**src/rtl/ctrl_store_pkg.sv**
```systemverilog
// ----------------------------------------------------------------------------
// ctrl_store_pkg
// Shared gobou control-chain definitions: word/address/count widths, the
// start/valid/stop control bus and the ctrl_store state encoding.
// Revision: 1.0
// ----------------------------------------------------------------------------
`default_nettype none

package ctrl_store_pkg;

  localparam int DWIDTH  = 16;
  localparam int MEMSIZE = 12;
  localparam int LWIDTH  = 10;

  typedef struct packed {
    logic start;
    logic valid;
    logic stop;
  } ctrl_bus_t;

  typedef enum logic [1:0] {
    S_IDLE = 2'd0,
    S_RUN  = 2'd1,
    S_DONE = 2'd2
  } ctrl_store_state_t;

endpackage

`default_nettype wire

```
**src/rtl/ctrl_store_if.sv**
```systemverilog
// ----------------------------------------------------------------------------
// ctrl_store_if
// Groups the ReLU-side inputs and the output-memory / forwarded-control
// outputs of ctrl_store. master = driver of the chain, slave = ctrl_store.
// Revision: 1.0
// ----------------------------------------------------------------------------
`default_nettype none

interface ctrl_store_if
  import ctrl_store_pkg::*;
();

  ctrl_bus_t                 in_ctrl;
  logic signed [DWIDTH-1:0]  in_data;
  logic [MEMSIZE-1:0]        out_base;
  logic [LWIDTH-1:0]         total_out;

  ctrl_bus_t                 out_ctrl;
  logic                      mem_we;
  logic [MEMSIZE-1:0]        mem_addr;
  logic signed [DWIDTH-1:0]  mem_wdata;
  logic                      busy;
  logic                      err;

  modport master (
    output in_ctrl, in_data, out_base, total_out,
    input  out_ctrl, mem_we, mem_addr, mem_wdata, busy, err
  );

  modport slave (
    input  in_ctrl, in_data, out_base, total_out,
    output out_ctrl, mem_we, mem_addr, mem_wdata, busy, err
  );

endinterface

`default_nettype wire

```
**src/rtl/store_addr_gen.sv**
```systemverilog
// ----------------------------------------------------------------------------
// store_addr_gen
// Holds the latched base address and the neuron index. Presents the address
// for the current cycle's write (new base when loading) and the index value
// after this cycle's load/increment, used for the final-count check.
// Revision: 1.0
// ----------------------------------------------------------------------------
`default_nettype none

module store_addr_gen
  import ctrl_store_pkg::*;
(
  input  logic               clk,
  input  logic               xrst,
  input  logic               load,
  input  logic               inc,
  input  logic [MEMSIZE-1:0] base_in,
  output logic [MEMSIZE-1:0] addr,
  output logic [LWIDTH-1:0]  count
);

  logic [MEMSIZE-1:0] base_q;
  logic [LWIDTH-1:0]  idx_q;
  logic [LWIDTH-1:0]  idx_cur;

  // A load restarts the run, so a coincident write uses the new base at idx 0.
  always_comb begin
    idx_cur = load ? '0 : idx_q;
    addr    = (load ? base_in : base_q) + {{(MEMSIZE-LWIDTH){1'b0}}, idx_cur};
    count   = idx_cur + {{(LWIDTH-1){1'b0}}, inc};
  end

  // Base and index registers; index wraps silently at 2^LWIDTH.
  always_ff @(posedge clk or negedge xrst) begin
    if (!xrst) begin
      base_q <= '0;
      idx_q  <= '0;
    end else begin
      if (load)
        base_q <= base_in;
      if (load || inc)
        idx_q <= count;
    end
  end

endmodule

`default_nettype wire

```
**src/rtl/ctrl_store.sv**
```systemverilog
// ----------------------------------------------------------------------------
// ctrl_store
// Terminal stage of the gobou control chain: turns each valid activated word
// into an output-memory write at base+idx and forwards the control bus one
// cycle late so the chain head can acknowledge on the forwarded stop.
// Optional macro: GOBOU_STORE_CHECK_EN enables the sticky count-mismatch err.
// Revision: 1.0
// ----------------------------------------------------------------------------
`default_nettype none

module ctrl_store
  import ctrl_store_pkg::*;
(
  input  logic         clk,
  input  logic         xrst,
  ctrl_store_if.slave  bus
);

  ctrl_store_state_t  state_q;
  ctrl_store_state_t  state_d;
  logic               accept_start;
  logic               accept_stop;
  logic               write;
  logic               valid_idle;
  logic [MEMSIZE-1:0] gen_addr;
  logic [LWIDTH-1:0]  gen_count;

  ctrl_bus_t                out_ctrl_q;
  logic                     mem_we_q;
  logic [MEMSIZE-1:0]       mem_addr_q;
  logic signed [DWIDTH-1:0] mem_wdata_q;
  logic                     busy_q;

  store_addr_gen u_addr_gen (
    .clk     (clk),
    .xrst    (xrst),
    .load    (accept_start),
    .inc     (write),
    .base_in (bus.out_base),
    .addr    (gen_addr),
    .count   (gen_count)
  );

  // State register.
  always_ff @(posedge clk or negedge xrst) begin
    if (!xrst)
      state_q <= S_IDLE;
    else
      state_q <= state_d;
  end

  // Next state and accepted-event decode; start beats a coincident stop.
  always_comb begin
    state_d      = state_q;
    accept_start = 1'b0;
    accept_stop  = 1'b0;
    write        = 1'b0;
    valid_idle   = 1'b0;
    case (state_q)
      S_IDLE: begin
        valid_idle = bus.in_ctrl.valid && !bus.in_ctrl.start;
        if (bus.in_ctrl.start) begin
          accept_start = 1'b1;
          state_d      = S_RUN;
        end
      end
      S_RUN: begin
        write = bus.in_ctrl.valid;
        if (bus.in_ctrl.start) begin
          accept_start = 1'b1;
        end else if (bus.in_ctrl.stop) begin
          accept_stop = 1'b1;
          state_d     = S_DONE;
        end
      end
      S_DONE:  state_d = S_IDLE;
      default: state_d = S_IDLE;
    endcase
  end

  // Registered write port, forwarded control and busy (high in RUN/DONE).
  always_ff @(posedge clk or negedge xrst) begin
    if (!xrst) begin
      out_ctrl_q  <= '0;
      mem_we_q    <= 1'b0;
      mem_addr_q  <= '0;
      mem_wdata_q <= '0;
      busy_q      <= 1'b0;
    end else begin
      out_ctrl_q.start <= accept_start;
      out_ctrl_q.valid <= write;
      out_ctrl_q.stop  <= accept_stop;
      mem_we_q         <= write;
      if (write) begin
        mem_addr_q  <= gen_addr;
        mem_wdata_q <= bus.in_data;
      end
      busy_q <= (state_d == S_RUN) || (state_d == S_DONE);
    end
  end

  assign bus.out_ctrl  = out_ctrl_q;
  assign bus.mem_we    = mem_we_q;
  assign bus.mem_addr  = mem_addr_q;
  assign bus.mem_wdata = mem_wdata_q;
  assign bus.busy      = busy_q;

`ifdef GOBOU_STORE_CHECK_EN
  logic [LWIDTH-1:0] total_q;
  logic              err_q;

  // Sticky err: final count mismatch at stop, or a valid seen while idle;
  // cleared by the next accepted start.
  always_ff @(posedge clk or negedge xrst) begin
    if (!xrst) begin
      total_q <= '0;
      err_q   <= 1'b0;
    end else begin
      if (accept_start) begin
        total_q <= bus.total_out;
        err_q   <= 1'b0;
      end else if ((accept_stop && (gen_count != total_q)) || valid_idle) begin
        err_q <= 1'b1;
      end
    end
  end

  assign bus.err = err_q;
`else
  assign bus.err = 1'b0;
`endif

endmodule

`default_nettype wire

```
**src/flat_wrapper.sv**
```systemverilog
// flat-port wrapper written by rule: the top's interface ports become plain ports
module ctrl_store_flat import ctrl_store_pkg::*;
  (clk, xrst, bus_in_ctrl, bus_in_data, bus_out_base, bus_total_out, bus_out_ctrl, bus_mem_we, bus_mem_addr, bus_mem_wdata, bus_busy, bus_err);
  ctrl_store_if bus_i ();
  input  logic clk;
  input  logic xrst;
  input wire logic [$bits(bus_i.in_ctrl)-1:0] bus_in_ctrl;
  input wire logic [$bits(bus_i.in_data)-1:0] bus_in_data;
  input wire logic [$bits(bus_i.out_base)-1:0] bus_out_base;
  input wire logic [$bits(bus_i.total_out)-1:0] bus_total_out;
  output wire logic [$bits(bus_i.out_ctrl)-1:0] bus_out_ctrl;
  output wire logic [$bits(bus_i.mem_we)-1:0] bus_mem_we;
  output wire logic [$bits(bus_i.mem_addr)-1:0] bus_mem_addr;
  output wire logic [$bits(bus_i.mem_wdata)-1:0] bus_mem_wdata;
  output wire logic [$bits(bus_i.busy)-1:0] bus_busy;
  output wire logic [$bits(bus_i.err)-1:0] bus_err;
  assign bus_i.in_ctrl = bus_in_ctrl;
  assign bus_i.in_data = bus_in_data;
  assign bus_i.out_base = bus_out_base;
  assign bus_i.total_out = bus_total_out;
  assign bus_out_ctrl = bus_i.out_ctrl;
  assign bus_mem_we = bus_i.mem_we;
  assign bus_mem_addr = bus_i.mem_addr;
  assign bus_mem_wdata = bus_i.mem_wdata;
  assign bus_busy = bus_i.busy;
  assign bus_err = bus_i.err;
  ctrl_store u_core (.clk(clk), .xrst(xrst), .bus(bus_i));
endmodule
```
**config.mk**
```make
export PLATFORM = asap7
export DESIGN_NAME = ctrl_store_flat
export DESIGN_NICKNAME = d
export VERILOG_FILES = /design/src/rtl/ctrl_store_pkg.sv /design/src/rtl/ctrl_store_if.sv /design/src/rtl/store_addr_gen.sv /design/src/rtl/ctrl_store.sv /design/src/flat_wrapper.sv
export SDC_FILE = /design/constraint.sdc
export NUM_CORES = 1
export LEC_CHECK = 0
export BUFFER_PORTS_ARGS = -buffer_cell BUFx2_ASAP7_75t_R
export CAP_MARGIN = 30
export CORE_MARGIN = 0.75
export CORE_UTILIZATION = 41
export CORNER = BC
export CTS_BUF_LIST = BUFx8_ASAP7_75t_R
export DETAILED_ROUTE_END_ITERATION = 8
export PLACE_DENSITY = 0.63
export SLEW_MARGIN = 10
export SYNTH_ARGS = -nofsm -noshare
export SYNTH_HDL_FRONTEND = slang
export SYNTH_SLANG_ARGS = --single-unit
```
**constraint.sdc**
```tcl
# times in ps, capacitances in fF
create_clock -name clk -period 630 [get_ports clk]
set_clock_uncertainty 5 [all_clocks]
set_input_delay 31.5 -clock clk [delete_from_list [all_inputs] [get_ports clk]]
set_output_delay 31.5 -clock clk [all_outputs]
set_load 0.5 [all_outputs]
```
After elaboration in Yosys (flattened, before gate mapping)
Index checks and enable logic that the tools add are counted.
{ "word_totals": {"memories": 0, "elab_cells": 30, "regBits": 56, "latch_bits": 0, "out_inout_bits": 34, "ramBits": 0, "input_bits": 43, "mem_bits_ro": 0} }
{ "op_classes": {"bitwise": 0, "shift": 0, "eq_ne": 3, "reduce_logical": 4, "div_mod_pow": 0, "addsub": 2, "multipliers": 0, "magnitude_cmp": 0, "n_mux": 12} }
{ "op_table": {"columns": ["op", "count"], "rows": [
  ["$add 12x10->12", 1],
  ["$mux 12", 1],
  ["$add 10x1->10", 1],
  ["$mux 10", 1],
  ["$mux 1", 6],
  ["$mux 2", 3],
  ["$eq 2x1->1 const B", 2],
  ["$pmux 2 s2", 1],
  ["$eq 2x2->1 const B", 1],
  ["$logic_not 2->1", 1],
  ["$logic_or 1x1->1", 2],
  ["$reduce_or 2->1", 1]
]} }

Logic depth before layout (Yosys ltp)
Gate-level depths: netlist of the first run.
{ "logic_depth": {"depth_word": 5, "ltp_mapped": 10} }

Cells and area by module
Synthesis of the first run repeated with hierarchy kept, for this count alone.
{ "hier_totals": {"hier_cells": 351, "area_unflattened_um2": 49.178} }
{ "modules_own_cells": {"columns": ["module", "area_per_inst_um2", "instances", "cells_each", "seq_area_each_um2"], "rows": [
  ["store_addr_gen", 27.381, 1, 200, 8.340],
  ["ctrl_store", 21.797, 1, 151, 12.510]
]} }

Worst setup path before layout of the first run
OpenSTA, ideal clock, no wires.
{ "synth_path": {"path_kind": "register -> register", "start": "register u_core.u_addr_gen.idx_q[1]", "end": "register u_core.u_addr_gen.idx_q[9]", "stages_incl_launch_ff": 7, "t_arrival_ps": 212.8, "n_path_buf": 0, "path_slack_ps": 397.4, "t_required_ps": 610.2, "path_cell_list": "DFFASRHQNx1 OR2x2 OR5x1 OR5x1 OR3x2 OAI21x1 AND3x2"} }
{ "synth_between": {"elab_chain_cells": 2} }
{ "synth_lines": {"columns": ["item", "line", "text"], "rows": [
  ["from (decl)", "store_addr_gen.sv:23", "logic [LWIDTH-1:0] idx_q;"],
  ["from (signal assigned)", "store_addr_gen.sv:42", "idx_q <= count;"],
  ["$mux 10", "store_addr_gen.sv:28", "idx_cur = load ? '0 : idx_q;"],
  ["$add 10x1->10", "store_addr_gen.sv:30", "count = idx_cur + {{(LWIDTH-1){1'b0}}, inc};"]
]} }
No other way between the ends.
A chain may end at the register's enable or synchronous reset.

==> flow_summary.json, run 1 <==
{
  "hp-class": "input pin to flop",
  "die_width_um": 12.1,
  "cp_data_required_time_ps": 651,
  "wl_m4_um": 68,
  "synth_ff_type": "DFFASRHQNx1",
  "crit_slowest_cell": "INVx1",
  "synth-seq-cells": 55,
  "fin_area_um2": 54.8,
  "drc": 0,
  "async_reset_ff_share_pct": 100,
  "rsz0062_at_grt": "no",
  "place_area_um2": 53.5,
  "status": "finished clean",
  "num_vias": 3064,
  "fp-row-count": 38,
  "p_total_w": 0.000363,
  "netlist_area_um2": 45.9,
  "cp_slowest_stage_delay_ps": 98,
  "die_height_um": 12.1,
  "finalCriticalPeriod_ps": 351,
  "m3_wirelength_um": 372,
  "first_pass_iters": 3,
  "path_clk_slew_ps": 15,
  "clk_latency_ps": 39,
  "crit_arrival_ps": 371,
  "synth_top_area_share_pct": 45.4,
  "slew_violations": 0,
  "cp.buffers_inverters": 3,
  "area_growth_pct": 19.5,
  "power_leakage_nw": 27.4,
  "drt-m2-wl_um": 313,
  "cp_cell_sequence": "INVx2, OR3x1, BUFx3, INVx1, OA211x2, AOI21x1",
  "crit_type": "flop to flop",
  "drive_gt1_share_pct": 37.2,
  "cp_top_family": "buffers and inverters",
  "clock-sinks": 55,
  "final_util_pct": 50.8,
  "worstMarginPinSlew_ps": 183,
  "numCtsBuffers": 5,
  "finalCritPeriodShare_pct": 55.7,
  "drtIter0Drc": 107,
  "ir_drop_uv": 2750,
  "finalSetupViolations": 0,
  "cp_max_fo": 38,
  "grt_max_degree": 56,
  "core_um2": 108,
  "syn_area_per_cell_um2": 0.141,
  "synth_cells": 325,
  "io_pins": 77,
  "drtAntennaViolNets": 0,
  "worstSetupStartpointType": "flop",
  "cap_violations": 0,
  "fin_setup_tns_ps": 0,
  "grt_pass1_wl_mm": 1.33,
  "synth_warnings": 1,
  "grt_pass1_vias": 2896,
  "gp_congestion": 0.542,
  "synth_area_leaders": "DFFASRHQNx1 (45%), AO21x1 (6.9%), AND2x2 (4.6%), INVx1 (4.4%), XNOR2x2 (3.5%)",
  "gr-total-overflow": 0,
  "drt-total-wl_um": 778,
  "grt_usage_pct": 6.77,
  "htree_levels": 2,
  "n_fill_cell": 574,
  "initial_core_util_pct": 42.5,
  "root_buffer": "BUFx8",
  "routedWlPerCell_um": 1.53,
  "cts_tree": "done",
  "synth-seq-area-share_pct": 45.4,
  "portBuffers": 65,
  "end_kind": "flop",
  "hold_violations": 0,
  "maxSlewHeadroom_pct": 42.8,
  "via_per_inst": 6.02,
  "n_antenna_cell": 0,
  "dpl.hpwl_um": 566,
  "ys_types": 38,
  "fin_nets": 475,
  "yosys.area.top_type": "DFFASRHQNx1",
  "fmax_mhz": 2850,
  "die-area_um2": 146,
  "power_density_nw_per_um2": 6610,
  "clockBufferDepth": 2
}
==> where the power goes <==
group          switching (W)  internal (W)  leakage, nW  total [W]
logic              0.0000530     0.0000616         19.9   0.000115
registers          0.0000138      0.000139         6.33   0.000153
clock network      0.0000434     0.0000513         1.13  0.0000947
total               0.000110      0.000252         27.4   0.000363
==> worst reg2reg max path, delay by kind of cell, from the launching register on <==
kind | cells | stage delay [ps]
compound gates | 2 | 84
buf+inv | 3 | 169
flops | 1 | 66
simple gates | 1 | 14
==> flip-flops by register name, indices dropped and copies added, names as in the netlist <==
name and count:
u_core.bus.busy 1, u_core.bus.out_ctrl 3, u_core.state_q 1, u_core.bus.mem_wdata 16, u_core.bus.mem_addr 12, u_core.u_addr_gen.base_q 12, u_core.u_addr_gen.idx_q 10
==> metrics by stage <==
stage               hold WS, ps  instances  setup slack [ps]
floorplan                  9.60        379               397
global placement           34.2        500               301
detailed placement         34.7        500               300
CTS                        2.15        509               297
global route               2.22        509               273
finish                     2.64        509               279
==> cells in the final DEF (no fill, tap or decap), types with 3 or more instances in the layout <==
cell type,n
BUFx2,66
DFFASRHQNx1,55
TIEHIx1,55
INVx1,46
AO21x1,36
AND2x2,24
NAND2x1,15
OA21x2,15
OR2x2,13
NOR2x1,12
AND3x1,12
XNOR2x2,10
OR3x1,9
AOI21x1,9
MAJx2,7
BUFx8,7
XOR2x2,6
AND4x1,5
OAI21x1,4
AO32x1,3
==> cell usage after synthesis (3+ instances only) <==
cell and number:
AND2x2 24, AND3x1 12, AND4x1 5, AO21x1 36
AO32x1 3, AOI21x1 9, BUFx2 15, BUFx6f 4
DFFASRHQNx1 55, INVx1 46, MAJx2 7, NAND2x1 15
NOR2x1 12, OA21x2 15, OAI21x1 4, OR2x2 13
OR3x1 9, XNOR2x2 10, XOR2x2 6
==> per-layer routing <==
layer	global-route usage (%)	share of wire, %	vias to the layer above
M1	-	-	1205
M2	16.0	40	1688
M3	13.1	48	139
M4	2.19	8.7	32
M5	1.96	3.0	0
M6	0	0	0
M7	0	0	-
==> timing repair <==
item | in CTS | in global routing
hold endpoints to repair | 1 | 0
setup buffers | 0 | 0
gates resized for setup | 0 | 0
hold buffers | 1 | 0
==> cell type report <==
type / instances / area (um2) / share of cell area, %
clock inverters: 1 / 0.0875 / 0.160
tie cells: 56 / 2.45 / 4.47
inverters: 48 / 2.13 / 3.88
flip-flops and latches: 55 / 20.8 / 38.0
multi-input cells: 199 / 21.0 / 38.3
clock buffers: 7 / 1.22 / 2.23
repair buffers: 67 / 4.90 / 8.93
well taps: 76 / 2.22 / 4.04
==> kinds of logic after synthesis <==
kind of cell	share of synthesized area [%]
xor+xnor	5.59
buf+inv	8.67
compound gates	17.3
other cells	0.191
flops	45.4
simple gates	20.8
fa+ha+maj	2.00
==> final timing paths <==
| path | from | to | slack [ps] | cells after the start |
|---|---|---|---|---|
| max in group asynchronous | xrst | u_core.u_addr_gen.idx_q[7] | 563 | 1 |
| setup reg to reg | u_core.bus.out_ctrl[0] | u_core.bus.mem_addr[1] | 279 | 6 |
| hold reg to reg | u_core.bus.mem_addr[1] | u_core.bus.mem_addr[1] | 35 | 1 |
| setup / recovery | u_core.bus.out_ctrl[0] | u_core.bus.mem_addr[1] | 279 | 6 |
| hold / removal | bus_out_base[1] | u_core.u_addr_gen.base_q[1] | 3 | 3 |
| min in group asynchronous | xrst | u_core.bus.mem_wdata[15] | 20 | 1 |
Note: power is estimated with default switching activity, not from simulation.
==> run 2: changes to the inputs <==
--- a/config.mk
+++ b/config.mk
@@ -12,7 +12,7 @@
 export CORNER = BC
 export CTS_BUF_LIST = BUFx8_ASAP7_75t_R
 export DETAILED_ROUTE_END_ITERATION = 8
-export PLACE_DENSITY = 0.63
+export PLACE_DENSITY = 0.65
 export SLEW_MARGIN = 10
 export SYNTH_ARGS = -nofsm -noshare
 export SYNTH_HDL_FRONTEND = slang
==> constraint.sdc (replaced) <==
# times in ps, capacitances in fF
create_clock -name clk -period 280 [get_ports clk]
set_clock_uncertainty 5 [all_clocks]
set_input_delay 14 -clock clk [delete_from_list [all_inputs] [get_ports clk]]
set_output_delay 14 -clock clk [all_outputs]
set_load 0.5 [all_outputs]
==> flow_summary.json, run 2 (synthesis gave the netlist of run 1 again) <==
{
  "status": "finished clean",
  "finalCriticalPeriod_ps": 249,
  "end_kind": "flop",
  "grt_usage_pct": 6.99,
  "htree_levels": 2,
  "rsz0062_at_grt": "no",
  "dpl.hpwl_um": 574,
  "cp_data_required_time_ps": 299,
  "largest_reg_flops": 16,
  "cts_tree": "done",
  "r2r-start": "u_core.bus.out_ctrl[0]",
  "num_vias": 3195,
  "root_buffer": "BUFx8",
  "cp_cell_sequence": "BUFx3, INVx2, OR5x1, OR5x1, OR3x2, OAI21x1, AND3x2",
  "area_growth_pct": 25.7,
  "final_common_cell": "BUFx2",
  "cts_setup_buffers": 0,
  "crit_slowest_cell": "DFFASRHQNx1",
  "startpoint": "u_core.bus.out_ctrl[0]",
  "cts_hold_buf": 36,
  "power_density_nw_per_um2": 13800,
  "place_area_um2": 54.1,
  "routedWlPerCell_um": 1.48,
  "power_leakage_nw": 29.3,
  "hp-class": "input pin to flop",
  "n_antenna_cell": 0,
  "fin_area_um2": 57.7,
  "fp-row-count": 38,
  "fin_setup_tns_ps": 0,
  "crit_top_cell": "OR5x1",
  "grt_pass1_vias": 3138,
  "crit_arrival_ps": 268,
  "die_height_um": 12.1,
  "finalCritPeriodShare_pct": 88.8,
  "drc": 0,
  "core_um2": 108,
  "die_width_um": 12.1,
  "numCtsBuffers": 5,
  "ir_drop_uv": 5630,
  "die-area_um2": 146,
  "initial_core_util_pct": 42.5,
  "cp_max_fo": 7,
  "critical_path.endpoint": "u_core.u_addr_gen.idx_q[9]",
  "fin_nets": 516,
  "path_clk_slew_ps": 16,
  "rr_worst_depth": 7,
  "drive_gt1_share_pct": 42.4,
  "r2r_slack_ps": 31,
  "hold_violations": 0,
  "drt-total-wl_um": 811,
  "io_pins": 77,
  "maxSlewHeadroom_pct": 43.2,
  "grt_max_degree": 56,
  "drtAntennaViolNets": 0,
  "worstSetupStartpointType": "flop",
  "final_cell_mix": "BUFx2 (101), DFFASRHQNx1 (55), TIEHIx1 (55), INVx1 (46), AO21x1 (36)",
  "cap_violations": 0,
  "r2r_end": "u_core.u_addr_gen.idx_q[9]",
  "cp_top_family": "simple AND/OR/NAND/NOR gates",
  "finalSetupViolations": 0,
  "via_per_inst": 5.83,
  "cp.buffers_inverters": 2,
  "cp_slowest_stage_delay_ps": 51,
  "gp_congestion": 0.550,
  "clockBufferDepth": 2,
  "fmax_mhz": 4020,
  "portBuffers": 65,
  "worstMarginPinSlew_ps": 182,
  "clk_latency_ps": 38,
  "crit_cells": 7,
  "drtIter0Drc": 71,
  "crit_type": "flop to flop",
  "gr-total-overflow": 0,
  "grt_pass1_wl_mm": 1.39,
  "cts.repair.resized": 0,
  "clock-sinks": 55,
  "first_pass_iters": 2,
  "slew_violations": 0
}
[run 2: cell type report]
class                           count  area (um2)
Timing Repair Buffer              108        8.09
Inverter                           48        2.13
Multi-Input combinational cell    199        21.0
Tap cell                           76        2.22
Tie cell                           56        2.45
Clock buffer                        5       0.875
Fill cell                         584        50.4
Clock inverter                      1      0.0875
Sequential cell                    55        20.8
[run 2: worst min-delay path by stage]
stage,start,endpoint,depth (start not counted)
after floorplan,xrst,u_core.bus.busy,0
after global placement,bus_in_ctrl[0],u_core.bus.out_ctrl[0],2
after detailed placement,bus_in_ctrl[0],u_core.bus.out_ctrl[0],2
after CTS,bus_out_base[7],u_core.u_addr_gen.base_q[7],3
after global routing,bus_out_base[7],u_core.u_addr_gen.base_q[7],3
final,bus_out_base[7],u_core.u_addr_gen.base_q[7],3
[run 2: report_power, final]
group | total (W) | internal (W) | switching (W)
clock network | 0.000176 | 0.0000837 | 0.0000927
registers | 0.000343 | 0.000314 | 0.0000296
logic | 0.000274 | 0.000149 | 0.000125
[run 2: metal layers]
metal / routed length (um) / up-vias / track usage, %
M6: 0 / 0 / 0
M1: - / 1285 / -
M5: 19 / 0 / 1.68
M2: 334 / 1748 / 16.1
M3: 387 / 133 / 14.2
M7: 0 / - / 0
M4: 69 / 29 / 2.19
[run 2: metrics by stage]
step / setup WS, ps / power [W] / util [%] / instances / hold WS, ps
after CTS: 32.7 / 0.000800 / 53.4 / 548 / 0.504
after detailed placement: 36.2 / 0.000614 / 50.1 / 506 / 21.6
final: 31.4 / 0.000794 / 53.4 / 548 / 0.412
after global routing: 25.0 / 0.000823 / 53.4 / 548 / 0.141
after global placement: 38.6 / 0.000611 / 50.1 / 506 / 21.3
after floorplan: 47.4 / 0.000537 / - / 379 / -7.90
[run 2: worst reg2reg max path: cells and delay by family (launching register included)]
kind | cells | stage delay (ps)
buffers and inverters | 2 | 30
and+or+nand+nor | 4 | 138
DFF | 1 | 51
AOI/OAI and AO/OA | 1 | 11
